==> src/rtl/mccomp_loader_pkg.sv <==
// Shared definitions for the program loader: FSM state encoding and word packing constants.
package mccomp_loader_pkg;

    localparam int unsigned BYTES_PER_WORD = 4;
    localparam int unsigned BYTE_CNT_WIDTH = $clog2(BYTES_PER_WORD);

    typedef enum logic [1:0] {
        StIdle  = 2'd0,
        StRecv  = 2'd1,
        StWrite = 2'd2,
        StRun   = 2'd3
    } loader_state_e;

endpackage

==> src/rtl/mccomp_loader_pack.sv <==
// Byte-to-word packer: shifts accepted bytes in MSB-first and flags the byte that completes a word.
module mccomp_loader_pack
    import mccomp_loader_pkg::*;
(
    input  logic        clk,
    input  logic        rstn,
    input  logic        clear,
    input  logic        byte_en,
    input  logic [7:0]  byte_data,
    output logic [31:0] word,
    output logic        word_ready
);

    localparam logic [BYTE_CNT_WIDTH-1:0] LAST_BYTE = BYTE_CNT_WIDTH'(BYTES_PER_WORD - 1);

    logic [31:0]               shift_q;
    logic [BYTE_CNT_WIDTH-1:0] cnt_q;

    // Shift register and wrapping byte counter; clear restarts assembly for a new load.
    always_ff @(posedge clk or negedge rstn) begin
        if (!rstn) begin
            shift_q <= '0;
            cnt_q   <= '0;
        end else if (clear) begin
            shift_q <= '0;
            cnt_q   <= '0;
        end else if (byte_en) begin
            shift_q <= {shift_q[23:0], byte_data};
            cnt_q   <= cnt_q + 1'b1;
        end
    end

    // word_ready is combinational so the FSM can enter WRITE on the very next edge.
    assign word       = shift_q;
    assign word_ready = byte_en && (cnt_q == LAST_BYTE);

endmodule

==> src/rtl/mccomp_loader.sv <==
// Runtime program loader: packs a byte stream into words, writes them to memory, and
// holds the CPU in reset until the final word of a load has been written.
module mccomp_loader
    import mccomp_loader_pkg::*;
#(
    parameter int unsigned ADDR_WIDTH = 8
) (
    input  logic                  clk,
    input  logic                  rstn,
    input  logic                  start,
    input  logic [ADDR_WIDTH:0]   word_count,
    input  logic                  byte_valid,
    input  logic [7:0]            byte_data,
    output logic                  byte_ready,
    output logic                  mem_we,
    output logic [ADDR_WIDTH-1:0] mem_addr,
    output logic [31:0]           mem_wdata,
    output logic                  cpu_rstn,
    output logic                  busy,
    output logic                  done,
    output logic                  err,
    output logic [31:0]           checksum
);

    localparam logic [ADDR_WIDTH:0] CAPACITY = {1'b1, {ADDR_WIDTH{1'b0}}};

    loader_state_e         state_q;
    logic [ADDR_WIDTH:0]   count_q;
    logic [ADDR_WIDTH-1:0] idx_q;
    logic [ADDR_WIDTH:0]   last_idx;
    logic                  start_seen;
    logic                  load_ok;
    logic                  pack_clear;
    logic                  byte_en;
    logic                  word_ready;
    logic [31:0]           word;

    // start only counts outside an active load; a zero or oversize count never reaches RECV
    assign start_seen = start && ((state_q == StIdle) || (state_q == StRun));
    assign load_ok    = (word_count != '0) && (word_count <= CAPACITY);
    assign pack_clear = start_seen && load_ok;
    assign byte_en    = byte_valid && byte_ready;
    assign last_idx   = count_q - (ADDR_WIDTH + 1)'(1);
    assign mem_addr   = idx_q;
    assign mem_wdata  = word;

    mccomp_loader_pack u_pack (
        .clk        (clk),
        .rstn       (rstn),
        .clear      (pack_clear),
        .byte_en    (byte_en),
        .byte_data  (byte_data),
        .word       (word),
        .word_ready (word_ready)
    );

    // Load FSM with registered outputs, word index and running checksum.
    always_ff @(posedge clk or negedge rstn) begin
        if (!rstn) begin
            state_q    <= StIdle;
            count_q    <= '0;
            idx_q      <= '0;
            checksum   <= '0;
            byte_ready <= 1'b0;
            mem_we     <= 1'b0;
            cpu_rstn   <= 1'b0;
            busy       <= 1'b0;
            done       <= 1'b0;
            err        <= 1'b0;
        end else begin
            done <= 1'b0;
            case (state_q)
                StIdle, StRun: begin
                    if (start) begin
                        if (word_count > CAPACITY) begin
                            err      <= 1'b1;
                            state_q  <= StIdle;
                            cpu_rstn <= 1'b0;
                        end else if (word_count == '0) begin
                            err      <= 1'b0;
                            checksum <= '0;
                            state_q  <= StRun;
                            cpu_rstn <= 1'b1;
                            done     <= 1'b1;
                        end else begin
                            err        <= 1'b0;
                            checksum   <= '0;
                            count_q    <= word_count;
                            idx_q      <= '0;
                            state_q    <= StRecv;
                            byte_ready <= 1'b1;
                            busy       <= 1'b1;
                            cpu_rstn   <= 1'b0;
                        end
                    end
                end
                StRecv: begin
                    if (word_ready) begin
                        state_q    <= StWrite;
                        byte_ready <= 1'b0;
                        mem_we     <= 1'b1;
                    end
                end
                StWrite: begin
                    mem_we   <= 1'b0;
                    checksum <= checksum + word;
                    if ({1'b0, idx_q} == last_idx) begin
                        state_q  <= StRun;
                        busy     <= 1'b0;
                        cpu_rstn <= 1'b1;
                        done     <= 1'b1;
                    end else begin
                        idx_q      <= idx_q + 1'b1;
                        state_q    <= StRecv;
                        byte_ready <= 1'b1;
                    end
                end
                default: begin
                    state_q <= StIdle;
                end
            endcase
        end
    end

endmodule

==> config.mk <==
export PLATFORM = asap7
export DESIGN_NAME = mccomp_loader
export DESIGN_NICKNAME = d
export VERILOG_FILES = /design/src/rtl/mccomp_loader_pkg.sv /design/src/rtl/mccomp_loader_pack.sv /design/src/rtl/mccomp_loader.sv
export SDC_FILE = /design/constraint.sdc
export NUM_CORES = 1
export LEC_CHECK = 0
export BUFFER_PORTS_ARGS = -buffer_cell BUFx2_ASAP7_75t_R
export CORE_ASPECT_RATIO = 1.25
export CORE_MARGIN = 2
export CORE_UTILIZATION = 65
export CORNER = TC
export CTS_BUF_LIST = BUFx4_ASAP7_75t_R BUFx8_ASAP7_75t_R
export DETAILED_ROUTE_END_ITERATION = 12
export PLACE_DENSITY = 0.89
export SETUP_SLACK_MARGIN = 10.0
export SLEW_MARGIN = 0
export SYNTH_ARGS = -nofsm -noshare
export SYNTH_HDL_FRONTEND = slang
export SYNTH_SLANG_ARGS = --single-unit
==> constraint.sdc <==
# times in ps, capacitances in fF
create_clock -name clk -period 1145 [get_ports clk]
set_input_delay 57.25 -clock clk [delete_from_list [all_inputs] [get_ports clk]]
set_output_delay 57.25 -clock clk [all_outputs]
set_load 5 [all_outputs]
==> asap7_excerpts/config.mk <==
# From asap7/config.mk (excerpt)
# A value set with ?= is a default, which the design's own settings replace.
export DONT_USE_CELLS          = *x1p*_ASAP7* *xp*_ASAP7*
export DONT_USE_CELLS          += SDF* ICG*
export MIN_ROUTING_LAYER       ?= M2
export MIN_CLK_ROUTING_LAYER   ?= M4
export MAX_ROUTING_LAYER       ?= M7
==> asap7_excerpts/tech.lef <==
# From asap7/lef/asap7_tech_1x_201209.lef (excerpt)
LAYER M2
  TYPE ROUTING ;
  DIRECTION HORIZONTAL ;
  WIDTH 0.018 ;
  PITCH 0.045 0.036 ;
END M2
LAYER M3
  TYPE ROUTING ;
  DIRECTION VERTICAL ;
  PITCH 0.036 ;
  WIDTH 0.018 ;
END M3
LAYER M4
  TYPE ROUTING ;
  DIRECTION HORIZONTAL ;
  PITCH 0.048 ;
  WIDTH 0.024 ;
END M4
LAYER M5
  TYPE ROUTING ;
  DIRECTION VERTICAL ;
  PITCH 0.048 ;
  WIDTH 0.024 ;
END M5
LAYER M6
  TYPE ROUTING ;
  DIRECTION HORIZONTAL ;
  PITCH 0.064 ;
  WIDTH 0.032 ;
END M6
LAYER M7
  TYPE ROUTING ;
  DIRECTION VERTICAL ;
  PITCH 0.064 ;
  WIDTH 0.032 ;
  TYPE ROUTING ;
  DIRECTION VERTICAL ;
END M7
# From asap7/lef/asap7sc7p5t_28_R_1x_220121a.lef (excerpt)
SITE asap7sc7p5t
  CLASS CORE ;
  SIZE 0.054 BY 0.270 ;
END asap7sc7p5t
==> asap7_excerpts/setRC.tcl <==
# From asap7/setRC.tcl (excerpt)
# Resistance in kohm and capacitance in fF, per um of wire. Final timing uses extracted values instead.
set_layer_rc -layer M2 -resistance 4.62311E-02 -capacitance 1.84542E-01
set_layer_rc -layer M3 -resistance 3.63251E-02 -capacitance 1.53955E-01
set_layer_rc -layer M4 -resistance 2.03083E-02 -capacitance 1.89434E-01
set_layer_rc -layer M5 -resistance 1.93005E-02 -capacitance 1.71593E-01
set_layer_rc -layer M6 -resistance 1.18619E-02 -capacitance 1.76146E-01
set_layer_rc -layer M7 -resistance 1.25311E-02 -capacitance 1.47030E-01
set_wire_rc -signal -resistance 3.23151E-02 -capacitance 1.73323E-01
set_wire_rc -clock -resistance 5.13971E-02 -capacitance 1.44549E-01
==> asap7_excerpts/cells.lib <==
/* Parts of the Liberty data used for synthesis and timing (excerpt, values as in the source).
   Cells: for some kinds of gate, the type with the most instances after synthesis (run 1). It also
   covers part of the worst setup path after layout (run 1). Delay tables are given for some arcs of
   that path. Of an arc's conditions, only those that set its delay on the path are kept. Units and
   nominal conditions, the same in each file, are given once. Everything else is left out. */
/* asap7/lib/NLDM/asap7sc7p5t_AO_RVT_TT_nldm_211120.lib.gz */
library (asap7sc7p5t_AO_RVT_TT_nldm_211120) {
  delay_model : table_lookup;
  capacitive_load_unit (1,ff);
  leakage_power_unit : "1pW";
  time_unit : "1ps";
  voltage_unit : "1V";
  nom_temperature : 25;
  nom_voltage : 0.7;
  operating_conditions (PVT_0P7V_25C) {
    process : 1;
    temperature : 25;
    voltage : 0.7;
  }
  lu_table_template (delay_template_7x7_x1) {
    variable_1 : input_net_transition;
    variable_2 : total_output_net_capacitance;
  }
  cell (AO21x1_ASAP7_75t_R) {
    area : 0.08748;
    leakage_power () {
      value : 121.333;
    }
    pin (Y) {
      direction : output;
      function : "(A1 * A2) + (B)";
      timing () {
        related_pin : "B";
        timing_sense : positive_unate;
        timing_type : combinational;
        when : "(!A1 * A2)";
        cell_rise (delay_template_7x7_x1) {
          index_1 ("5, 10, 20, 40, 80, 160, 320");
          index_2 ("0.72, 1.44, 2.88, 5.76, 11.52, 23.04, 46.08");
          values ( \
            "13.7514, 16.8361, 22.6744, 34.1131, 56.8478, 102.229, 192.947", \
            "15.5146, 18.6053, 24.4576, 35.9069, 58.6537, 104.035, 194.757", \
            "18.483, 21.5831, 27.4473, 38.9215, 61.6826, 107.088, 197.803", \
            "22.6296, 25.7789, 31.7062, 43.225, 65.9805, 111.4, 202.116", \
            "28.2606, 31.4882, 37.377, 48.9099, 71.7842, 117.224, 207.939", \
            "35.554, 38.9825, 44.9759, 56.4801, 79.2972, 124.937, 215.767", \
            "44.4972, 48.3504, 54.6345, 66.1689, 88.9844, 134.457, 225.524" \
          );
        }
      }
    }
    pin (A1) {
      direction : input;
      capacitance : 0.556025;
      rise_capacitance : 0.556025;
      fall_capacitance : 0.547479;
    }
    pin (A2) {
      direction : input;
      capacitance : 0.57002;
      rise_capacitance : 0.57002;
      fall_capacitance : 0.56961;
    }
    pin (B) {
      direction : input;
      capacitance : 0.570737;
      rise_capacitance : 0.56451;
      fall_capacitance : 0.570737;
    }
  }
}
/* asap7/lib/NLDM/asap7sc7p5t_INVBUF_RVT_TT_nldm_220122.lib.gz */
library (asap7sc7p5t_INVBUF_RVT_TT_nldm_211120) {
  cell (INVx1_ASAP7_75t_R) {
    area : 0.04374;
    leakage_power () {
      value : 51.1588;
    }
    pin (Y) {
      direction : output;
      function : "!A";
    }
    pin (A) {
      direction : input;
      capacitance : 0.619928;
      rise_capacitance : 0.619928;
      fall_capacitance : 0.619647;
    }
  }
}
/* asap7/lib/NLDM/asap7sc7p5t_OA_RVT_TT_nldm_211120.lib.gz */
library (asap7sc7p5t_OA_RVT_TT_nldm_211120) {
  cell (OAI21x1_ASAP7_75t_R) {
    area : 0.11664;
    leakage_power () {
      value : 140.085;
    }
    pin (Y) {
      direction : output;
      function : "(!A1 * !A2) + (!B)";
    }
    pin (A1) {
      direction : input;
      capacitance : 1.1124;
      rise_capacitance : 1.1124;
      fall_capacitance : 1.09705;
    }
    pin (A2) {
      direction : input;
      capacitance : 0.952497;
      rise_capacitance : 0.952497;
      fall_capacitance : 0.952422;
    }
    pin (B) {
      direction : input;
      capacitance : 1.25069;
      rise_capacitance : 1.24855;
      fall_capacitance : 1.25069;
    }
  }
}
/* asap7/lib/NLDM/asap7sc7p5t_SEQ_RVT_TT_nldm_220123.lib */
library (asap7sc7p5t_SEQ_RVT_TT_nldm_220123) {
  cell (DFFASRHQNx1_ASAP7_75t_R) {
    area : 0.37908;
    leakage_power () {
      value : 288.555;
    }
    pin (QN) {
      direction : output;
      function : "IQN";
    }
    pin (CLK) {
      direction : input;
      capacitance : 0.462899;
      rise_capacitance : 0.462899;
      fall_capacitance : 0.461096;
    }
    pin (D) {
      direction : input;
      capacitance : 0.561679;
      rise_capacitance : 0.561679;
      fall_capacitance : 0.558755;
    }
    pin (RESETN) {
      direction : input;
      capacitance : 0.73979;
      rise_capacitance : 0.73979;
      fall_capacitance : 0.737324;
    }
    pin (SETN) {
      direction : input;
      capacitance : 1.07945;
      rise_capacitance : 1.07724;
      fall_capacitance : 1.07945;
    }
    ff (IQN,IQNN) {
      clear : "!SETN";
      clocked_on : "CLK";
      next_state : "!D";
      preset : "!RESETN";
    }
  }
}
/* asap7/lib/NLDM/asap7sc7p5t_SIMPLE_RVT_TT_nldm_211120.lib.gz */
library (asap7sc7p5t_SIMPLE_RVT_TT_nldm_211120) {
  lu_table_template (delay_template_7x7_x1) {
    variable_1 : input_net_transition;
    variable_2 : total_output_net_capacitance;
  }
  cell (AND5x1_ASAP7_75t_R) {
    area : 0.11664;
    pin (Y) {
      direction : output;
      function : "(A * B * C * D * E)";
      timing () {
        related_pin : "B";
        timing_sense : positive_unate;
        timing_type : combinational;
        cell_rise (delay_template_7x7_x1) {
          index_1 ("5, 10, 20, 40, 80, 160, 320");
          index_2 ("5.76, 11.52, 23.04, 46.08, 92.16, 184.32, 368.64");
          values ( \
            "57.1974, 80.7269, 126.403, 217.256, 398.83, 761.85, 1487.7", \
            "58.3083, 81.8358, 127.496, 218.355, 399.941, 762.878, 1488.82", \
            "60.5569, 84.0896, 129.775, 220.617, 402.206, 765.144, 1491.08", \
            "64.9931, 88.5397, 134.219, 225.105, 406.665, 769.605, 1495.54", \
            "72.3526, 96.1181, 141.83, 232.715, 414.293, 777.231, 1503.17", \
            "82.2112, 106.209, 152.246, 243.202, 424.714, 787.69, 1513.63", \
            "96.3084, 120.395, 166.499, 257.949, 439.667, 802.695, 1528.51" \
          );
        }
      }
    }
    pin (A) {
      direction : input;
      capacitance : 0.515454;
      rise_capacitance : 0.513543;
      fall_capacitance : 0.515454;
    }
    pin (B) {
      direction : input;
      capacitance : 0.467662;
      rise_capacitance : 0.467662;
      fall_capacitance : 0.45698;
    }
    pin (C) {
      direction : input;
      capacitance : 0.466734;
      rise_capacitance : 0.466734;
      fall_capacitance : 0.454886;
    }
    pin (D) {
      direction : input;
      capacitance : 0.468173;
      rise_capacitance : 0.468173;
      fall_capacitance : 0.455267;
    }
    pin (E) {
      direction : input;
      capacitance : 0.505024;
      rise_capacitance : 0.505024;
      fall_capacitance : 0.491115;
    }
  }
  cell (NAND2x1_ASAP7_75t_R) {
    area : 0.08748;
    leakage_power () {
      value : 91.2355;
    }
    pin (Y) {
      direction : output;
      function : "(!A) + (!B)";
    }
    pin (A) {
      direction : input;
      capacitance : 0.990183;
      rise_capacitance : 0.990183;
      fall_capacitance : 0.953971;
    }
    pin (B) {
      direction : input;
      capacitance : 0.990331;
      rise_capacitance : 0.988843;
      fall_capacitance : 0.990331;
    }
  }
}
The excerpt's cells in the synthesized netlist (run 1)
Cells by type
  INVx1: number 93, area 4.068 um2
  DFFASRHQNx1: number 91, area 34.496 um2
  NAND2x1: number 73, area 6.386 um2
  AO21x1: number 53, area 4.636 um2
  OAI21x1: number 43, area 5.016 um2
  AND5x1: number 3, area 0.350 um2
  other types (39): number 459, area 51.672 um2
  total: number 815, area 106.624 um2

Cell delays on the worst setup path of the routed design (run 1)
Loads are pin plus wire capacitance. Wire resistance can move a delay away from a plain table lookup.
Launch
  kind: reg-to-reg
  launch clock arrival: 66.3 ps
Arcs
  DFFASRHQNx1: pins CLK->QN, edges rise->fall, wire delay to the input 0.0 ps, input slew 27.9 ps, load 8.20 fF, cell delay 96.9 ps
  INVx1: pins A->Y, edges fall->rise, wire delay to the input 0.4 ps, input slew 75.0 ps, load 4.66 fF, cell delay 46.5 ps
  AND2x2: pins B->Y, edges rise->rise, wire delay to the input 0.6 ps, input slew 59.7 ps, load 31.37 fF, cell delay 89.2 ps
  AND5x1: pins B->Y, edges rise->rise, wire delay to the input 6.2 ps, input slew 154.7 ps, load 1.02 fF, cell delay 61.8 ps
  AND5x2: pins C->Y, edges rise->rise, wire delay to the input 0.1 ps, input slew 21.3 ps, load 7.33 fF, cell delay 54.7 ps
  OR3x1: pins A->Y, edges rise->rise, wire delay to the input 0.8 ps, input slew 43.2 ps, load 8.22 fF, cell delay 51.8 ps
  AO21x1: pins B->Y, edges rise->rise, wire delay to the input 0.9 ps, input slew 78.5 ps, load 0.71 fF, cell delay 28.0 ps
  AO21x2: pins A2->Y, edges rise->rise, wire delay to the input 0.1 ps, input slew 13.6 ps, load 0.66 fF, cell delay 20.9 ps
End of the path
  arrival time: 525.3 ps
  required time: 1198.4 ps
  setup slack: 673.2 ps

==> flow_summary.toml, run 1 <==
[outcome]
outcome = "finished clean"

[placed_design]
hpwl_um = 1780
place.gp.congestion = 0.571
place_area_um2 = 117
port_buffers = 98

[routing]
final_antenna_net_count = 0
first_pass_iters = 4
m3_length_um = 1220
m4_length_um = 290
wl_per_cell_um = 2.13
routed_via_density = 7.45
wl_m2_um = 729
routed_wl_um = 2300
drt_iter0_markers = 289
drc = 0
vias = 8021

[hold_path]
holdCritPathClass = "input pin to flip-flop"

[finish]
fin_area_um2 = 119
final-seq-area_um2 = 34.5
diodes = 0
areaGrowthSynthToFinish_pct = 11.4
multi_input_area_um2 = 63.4
final_cell_mix = "BUFx2, INVx1, DFFASRHQNx1, TIEHIx1, NAND2x1"
final.fill_count = 831
final_nets = 990
drive_gt1_frac = 0.377
layout_commonest_cell = "BUFx2"

[timing]
finalCritPeriodShare = 0.412
period_needed_ps = 472
fin_tns_setup_ps = 0
worst_slew_pin_slew_ps = 282
setup_viol = 0
whs_ps = 8.61
rsz0062_at_grt = "false"
clock.fmax_mhz = 2120
hold_viol = 0
fin_skew_ps = 6.22
relSlewSlack = 0.119
slew_violations = 0

[floorplan]
die_h_um = 18.3
coreArea_um2 = 160
die_w_um = 15.5
ios = 99
start_util = 0.667
rows = 52
die-area_um2 = 283

[grt]
grt_max_degree = 75
grt_pass1_wl_um = 3670
grt_use_total = 0.0976
grt_overflow = 0
grt_pass1_vias = 7238

[clocking]
clkTransAtPathRegs_ps = 29
cts_resized = 0
clockBufferDepth = 2
htreeDepth = 3
cts_tree = "done"
root_buffer = "BUFx4"
cts_inserted_buffers = 9
clock-sinks = 91
insertion_delay_ps = 69

[setup_path]
r2r_setup_slack_ps = 673
worstSetupPathType = "flip-flop to flip-flop"
cp-end-kind = "flip-flop"
cp_max_fo = 36
start_kind = "flip-flop"
required_ps = 1198
crit_arrival_ps = 525

[synth]
yosys_warnings = 1
synth_area_um2 = 107
postSynthCellCount = 815
syn_avg_cell_area_um2 = 0.131
synthDistinctLibCells = 45
async_reset_ff_frac = 1.00
synth-seq-cells = 91
ys_seq_area_frac = 0.324
synthFlopType = "DFFASRHQNx1"

[flow_run]
cap_violations = 0

[power_and_ir_drop]
power_density_nw_per_um2 = 6740
p_leak_uw = 0.0861
peakVddDrop_mv = 1.79
## per-layer routing
metal  vias to the layer above  share of wire  global-route usage
M1                        2969              -                   -
M2                        4411           0.32               0.204
M3                         574           0.53               0.214
M4                          67           0.13              0.0288
M5                           0          0.026              0.0251
M6                           0              0                   0
M7                           -              0                   0
## repair_timing
item                                   CTS  global route
setup buffers                            0             0
endpoints found under the hold margin   17             0
setup endpoints to repair                0             0
hold buffers                             3             0
## kinds of logic after synthesis
logic type / synth area share
AND/OR/NAND/NOR: 0.228
buffers and inverters: 0.0811
flip-flops: 0.324
XOR/XNOR: 0.0956
AO/OA/AOI/OAI: 0.240
other: 0.000410
adder cells (fa/ha/maj): 0.0315
## per-stage QoR
stage	total power (uW)	cells	utilization	worst slack, ps
after floorplan	680	905	-	737
after global placement	739	1058	0.729	685
after detailed placement	745	1058	0.729	678
after CTS	799	1077	0.742	676
after global routing	830	1077	0.742	659
final	800	1077	0.742	673
## Yosys cell counts (10+ instances only)
cell type    number  area share
AND2x2           34       0.028
AND3x1           24       0.020
AND4x1           16       0.015
AO21x1           53       0.043
AOI21x1          19       0.021
BUFx2            36       0.025
BUFx3            10      0.0082
DFFASRHQNx1      91        0.32
INVx1            93       0.038
MAJx2            24       0.030
NAND2x1          73       0.060
NOR2x1           26       0.021
OA211x2          40       0.044
OA21x2           43       0.041
OAI21x1          43       0.047
OR2x2            32       0.026
OR3x1            26       0.021
XNOR2x2          28       0.042
XOR2x2           29       0.044
## critical path: stages, from the launching register on
cell	delay, ps
DFFASRHQNx1	97
INVx1	46
AND2x2	89
AND5x1	62
AND5x2	55
OR3x1	52
AO21x1	28
AO21x2	21
## power breakdown
part	leakage [uW]	total (uW)	switching [uW]	internal (uW)
clock network	0.00202	56.2	36.0	20.2
registers	0.0151	216	75.1	140
logic	0.0690	529	288	240
## final timing paths
path / end / startpoint / depth (start not counted)
hold reg to reg: busy / busy / 1
hold / removal: count_q[3] / word_count[3] / 2
setup reg to reg: mem_addr[7] / state_q[1] / 7
min in group asynchronous: checksum[17] / rstn / 3
max in group asynchronous: mem_addr[2] / rstn / 4
setup / recovery: mem_addr[7] / state_q[1] / 7
## cell type report
type	count	area share
multi-input cells	575	0.534
repair buffers	105	0.0651
inverters	95	0.0352
clock inverters	6	0.00663
well taps	104	0.0255
flip-flops and latches	91	0.291
clock buffers	10	0.00921
tie cells	91	0.0335
## state kept, by name, summed over array words and instances, names as in the netlist, 2 cells and up
register and flops:
checksum 32, u_pack.cnt_q 2, u_pack.word 32, count_q 9, mem_addr 8, state_q 2
(Power assumes the default switching activity.)
==> run 2, diff against run 1 <==
- CORE_UTILIZATION: 65 -> 55
- PLACE_DENSITY: 0.89 -> 0.8
- clock period: 1145 -> 390 ps (I/O delays scaled with it)
==> flow_summary.toml, run 2 (synthesized netlist as in run 1, its figures left out) <==
[timing]
fin_tns_setup_ps = 0
rsz0062_at_grt = "true"
finalCritPeriodShare = 0.958
clock.fmax_mhz = 2680
worst_slew_pin_slew_ps = 230
setup_viol = 0
fin_skew_ps = 5.16
period_needed_ps = 373
whs_ps = 4.12
hold_viol = 0
relSlewSlack = 0.280
slew_violations = 0
setup_slack_ps = 16.5

[routing]
dr.max_layer_used = "M5"
final_antenna_net_count = 0
drt_iter0_markers = 259
m3_length_um = 1280
wl_per_cell_um = 2.12
wl_m2_um = 840
routed_wl_um = 2470
drc = 0
vias = 8399
m4_length_um = 277
first_pass_iters = 4
routed_via_density = 7.23

[flow_run]
cap_violations = 0

[finish]
final_cell_mix = "BUFx2, INVx1, DFFASRHQNx1, TIEHIx1, NAND2x1"
fin_util = 0.657
drive_gt1_frac = 0.424
areaGrowthSynthToFinish_pct = 17.2
final_nets = 1065
layout_commonest_cell = "BUFx2"
diodes = 0

[power_and_ir_drop]
p_leak_uw = 0.0938
peakVddDrop_mv = 4.90
power_density_nw_per_um2 = 19400
finalPower_uw = 2430

[setup_path]
required_ps = 440
cp_max_fo = 6
cp-end-kind = "flip-flop"
start_kind = "flip-flop"
worstSetupPathType = "flip-flop to flip-flop"
crit_arrival_ps = 423

[clocking]
cts_inserted_buffers = 9
clkTransAtPathRegs_ps = 30
insertion_delay_ps = 68
root_buffer = "BUFx4"
clock-sinks = 91
htreeDepth = 3
clockBufferDepth = 2
cts_tree = "done"

[floorplan]
die_w_um = 16.5
die_h_um = 19.6
coreArea_um2 = 190
die-area_um2 = 322
rows = 57
ios = 99
start_util = 0.560

[grt]
grt_max_degree = 49
grt_pass1_vias = 7425
grt_use_total = 0.0918
grt_pass1_wl_um = 3830
grt_overflow = 0

[hold_path]
holdCritPathClass = "input pin to flip-flop"

[placed_design]
port_buffers = 98
place.gp.congestion = 0.590
hpwl_um = 1890
pre_cts_ws_ps = 16.3

[outcome]
outcome = "finished clean"
run 2: cell types whose count changed in the layout (fill, tap and decap cells not counted), sizes merged:
cell     before  now
CKINVDC       1    0
INV         100  101
BUF         115  190
run 2: final cells by class:
| type | instances | area (um2) |
|---|---|---|
| tie | 91 | 3.98 |
| sequential | 91 | 34.5 |
| tap | 114 | 3.32 |
| multi-input combinational | 575 | 63.4 |
| clock inverter | 6 | 0.496 |
| inverter | 95 | 4.21 |
| clock buffer | 10 | 1.02 |
| fill | 1038 | 65.4 |
| timing repair buffer | 180 | 14.0 |
run 2: layer usage:
metal / GRT usage / vias to the layer above
M5: 0.0232 / 0
M6: 0 / 0
M2: 0.200 / 4668
M1: - / 3117
M4: 0.0233 / 68
M3: 0.198 / 546
M7: 0 / -
run 2: per-stage QoR:
stage / area, um2 / cells
after floorplan: 111 / 905
after global placement: 120 / 1105
after detailed placement: 120 / 1105
after CTS: 125 / 1161
after global routing: 125 / 1162
final: 125 / 1162
run 2: path summary, 6_finish.rpt:
check	slack, ps	to	depth (start not counted)	startpoint
min in group asynchronous	10	checksum[12]	5	rstn
max in group asynchronous	281	mem_addr[0]	5	rstn
max	17	checksum[18]	10	checksum[0]
max reg2reg	17	checksum[18]	10	checksum[0]
min reg2reg	61	busy	1	busy
min	4	state_q[0]	4	start
run 2: worst max-delay path, cell delays in order, from the launching register on:
cell and delay (ps):
DFFASRHQNx1 68, NOR2x1 21, FAx1 30, MAJx2 37, MAJx2 30, OA21x2 34
OAI21x1 26, AO221x1 31, XNOR2x2 38, OA21x2 25, OAI21x1 12
run 2: power breakdown:
group          total, uW  internal, uW  switching (uW)
logic               1700           772             931
registers            569           412             158
clock network        156          53.5             103
run 2: repair_timing:
| action | CTS | global route |
|---|---|---|
| endpoints found under the setup margin | 0 | 4 |
| gates resized for setup | 0 | 0 |
| hold endpoints to repair | 69 | 0 |
| hold buffers | 40 | 0 |
| setup buffers | 0 | 1 |
==> run 3, diff against run 2 <==
- CELL_PAD_IN_SITES_DETAIL_PLACEMENT: default -> 1
- CELL_PAD_IN_SITES_GLOBAL_PLACEMENT: default -> 1
- CORE_UTILIZATION: 55 -> 44
- PLACE_DENSITY: 0.8 -> default
- PLACE_DENSITY_LB_ADDON: default -> 0.1
==> flow_summary.toml, run 3 (synthesized netlist as in run 1, its figures left out) <==
[outcome]
outcome = "finished clean"

[timing]
worst_slew_pin_slew_ps = 189
finalCritPeriodShare = 0.951
clock.fmax_mhz = 2700
rsz0062_at_grt = "true"
setup_viol = 0
relSlewSlack = 0.408
slew_violations = 0
fin_tns_setup_ps = 0
fin_skew_ps = 5.30
setup_slack_ps = 19.1
hold_viol = 0
period_needed_ps = 371

[floorplan]
start_util = 0.453
die_h_um = 21.4
rows = 63
die-area_um2 = 384
ios = 99
die_w_um = 17.9
coreArea_um2 = 235

[clocking]
insertion_delay_ps = 69
root_buffer = "BUFx4"
cts_inserted_buffers = 9
clkTransAtPathRegs_ps = 30
clockBufferDepth = 2
clock-sinks = 91
cts_tree = "done"
htreeDepth = 3

[setup_path]
required_ps = 439
cp_max_fo = 6
rr_worst_depth = 10
r2r_start = "checksum[1]"
start_kind = "flip-flop"
worstSetupPathType = "flip-flop to flip-flop"
cp-end-kind = "flip-flop"
r2r_end = "checksum[18]"
crit_arrival_ps = 420
r2r_setup_slack_ps = 19

[routing]
drc = 0
routed_via_density = 7.11
drt_iter0_markers = 170
vias = 8436
routed_wl_um = 2830
wl_per_cell_um = 2.39
final_antenna_net_count = 0
first_pass_iters = 3

[power_and_ir_drop]
pwr-share-comb = 0.703
peakVddDrop_mv = 6.97
sequentialPowerShare = 0.232
p_leak_uw = 0.0948
power.internal_uw = 1250
swShare = 0.492
finalPower_uw = 2460
clkPwrFrac = 0.064
power_density_nw_per_um2 = 19500
netSwitchingPower_uw = 1210

[finish]
final_cell_mix = "BUFx2, INVx1, DFFASRHQNx1, TIEHIx1, NAND2x1"
final_nets = 1078
diodes = 0
fin_util = 0.537
drive_gt1_frac = 0.431
areaGrowthSynthToFinish_pct = 18.4
final.fill_count = 1737
layout_commonest_cell = "BUFx2"

[placed_design]
place.gp.congestion = 0.579
pre_cts_ws_ps = 16.0
port_buffers = 98
hpwl_um = 2120

[grt]
grt_max_degree = 48
grt_pass1_vias = 7878
grt_use_total = 0.0882
grt_pass1_wl_um = 4290
grt_overflow = 0

[hold_path]
holdCritPathClass = "input pin to flip-flop"
hold_path_depth = 4
hold_path.startpoint = "word_count[1]"
hold_end = "count_q[1]"

[flow_run]
cap_violations = 0
run 3: cell count changes in the layout (fill, tap and decap cells not counted):
cell	before	now
INVx3	3	0
INVx2	4	5
BUFx6f	4	2
INVx4	2	5
INVx5	1	0
BUFx2	137	142
BUFx3	39	49
run 3: area by class of cell:
class / count / area, um2 / share of cell area
Multi-Input combinational cell: 575 / 63.4 / 0.502
Timing Repair Buffer: 193 / 14.9 / 0.118
Tap cell: 126 / 3.67 / 0.0291
Inverter: 95 / 4.21 / 0.0334
Tie cell: 91 / 3.98 / 0.0315
Sequential cell: 91 / 34.5 / 0.273
Clock buffer: 10 / 1.02 / 0.00808
Clock inverter: 6 / 0.496 / 0.00393
run 3: how the worst max path moves through the flow:
stage	start	end	slack [ps]
2_1_floorplan	checksum[1]	checksum[18]	9
3_3_place_gp	u_pack.word[9]	checksum[25]	18
3_5_place_dp	u_pack.word[2]	checksum[29]	16
4_1_cts	u_pack.word[2]	checksum[29]	15
5_1_grt	checksum[1]	checksum[18]	7
6_report	checksum[1]	checksum[18]	19
run 3: per-stage QoR:
step	std cells	area (um2)	hold WS, ps
4_1_cts	1181	126	0.391
6_report	1187	126	4.79
3_5_place_dp	1121	121	48.1
3_3_place_gp	1121	121	47.9
5_1_grt	1187	126	0.0374
2_1_floorplan	905	111	-1.66
run 3: routing by layer:
layer	track usage	vias up	routed length (um)
M3	0.193	383	1480
M4	0.0299	61	230
M6	0	0	0
M7	0	-	0
M5	0.0192	0	62
M1	-	3143	-
M2	0.183	4849	1060
run 3: worst max-delay path: stages, from the launching register on:
cell and delay (ps):
DFFASRHQNx1 71, INVx2 18, FAx1 29, MAJx2 36
MAJx2 30, OA21x2 35, OAI21x1 25, AO221x1 31
XNOR2x2 38, OA21x2 25, OAI21x1 12
run 3: repair_timing:
item | CTS | global route
gates resized for setup | 0 | 0
hold buffers | 44 | 1
endpoints found under the setup margin | 0 | 7
setup buffers | 0 | 5
endpoints found under the hold margin | 78 | 1
run 3: power groups by stage:
stage          Combinational (uW)  Clock (uW)  Sequential, uW
3_5_place_dp                 1710           0             585
6_report                     1730         158             572
2_1_floorplan                1470           0             524
5_1_grt                      1810         170             584
3_3_place_gp                 1700           0             583
4_1_cts                      1730         160             576
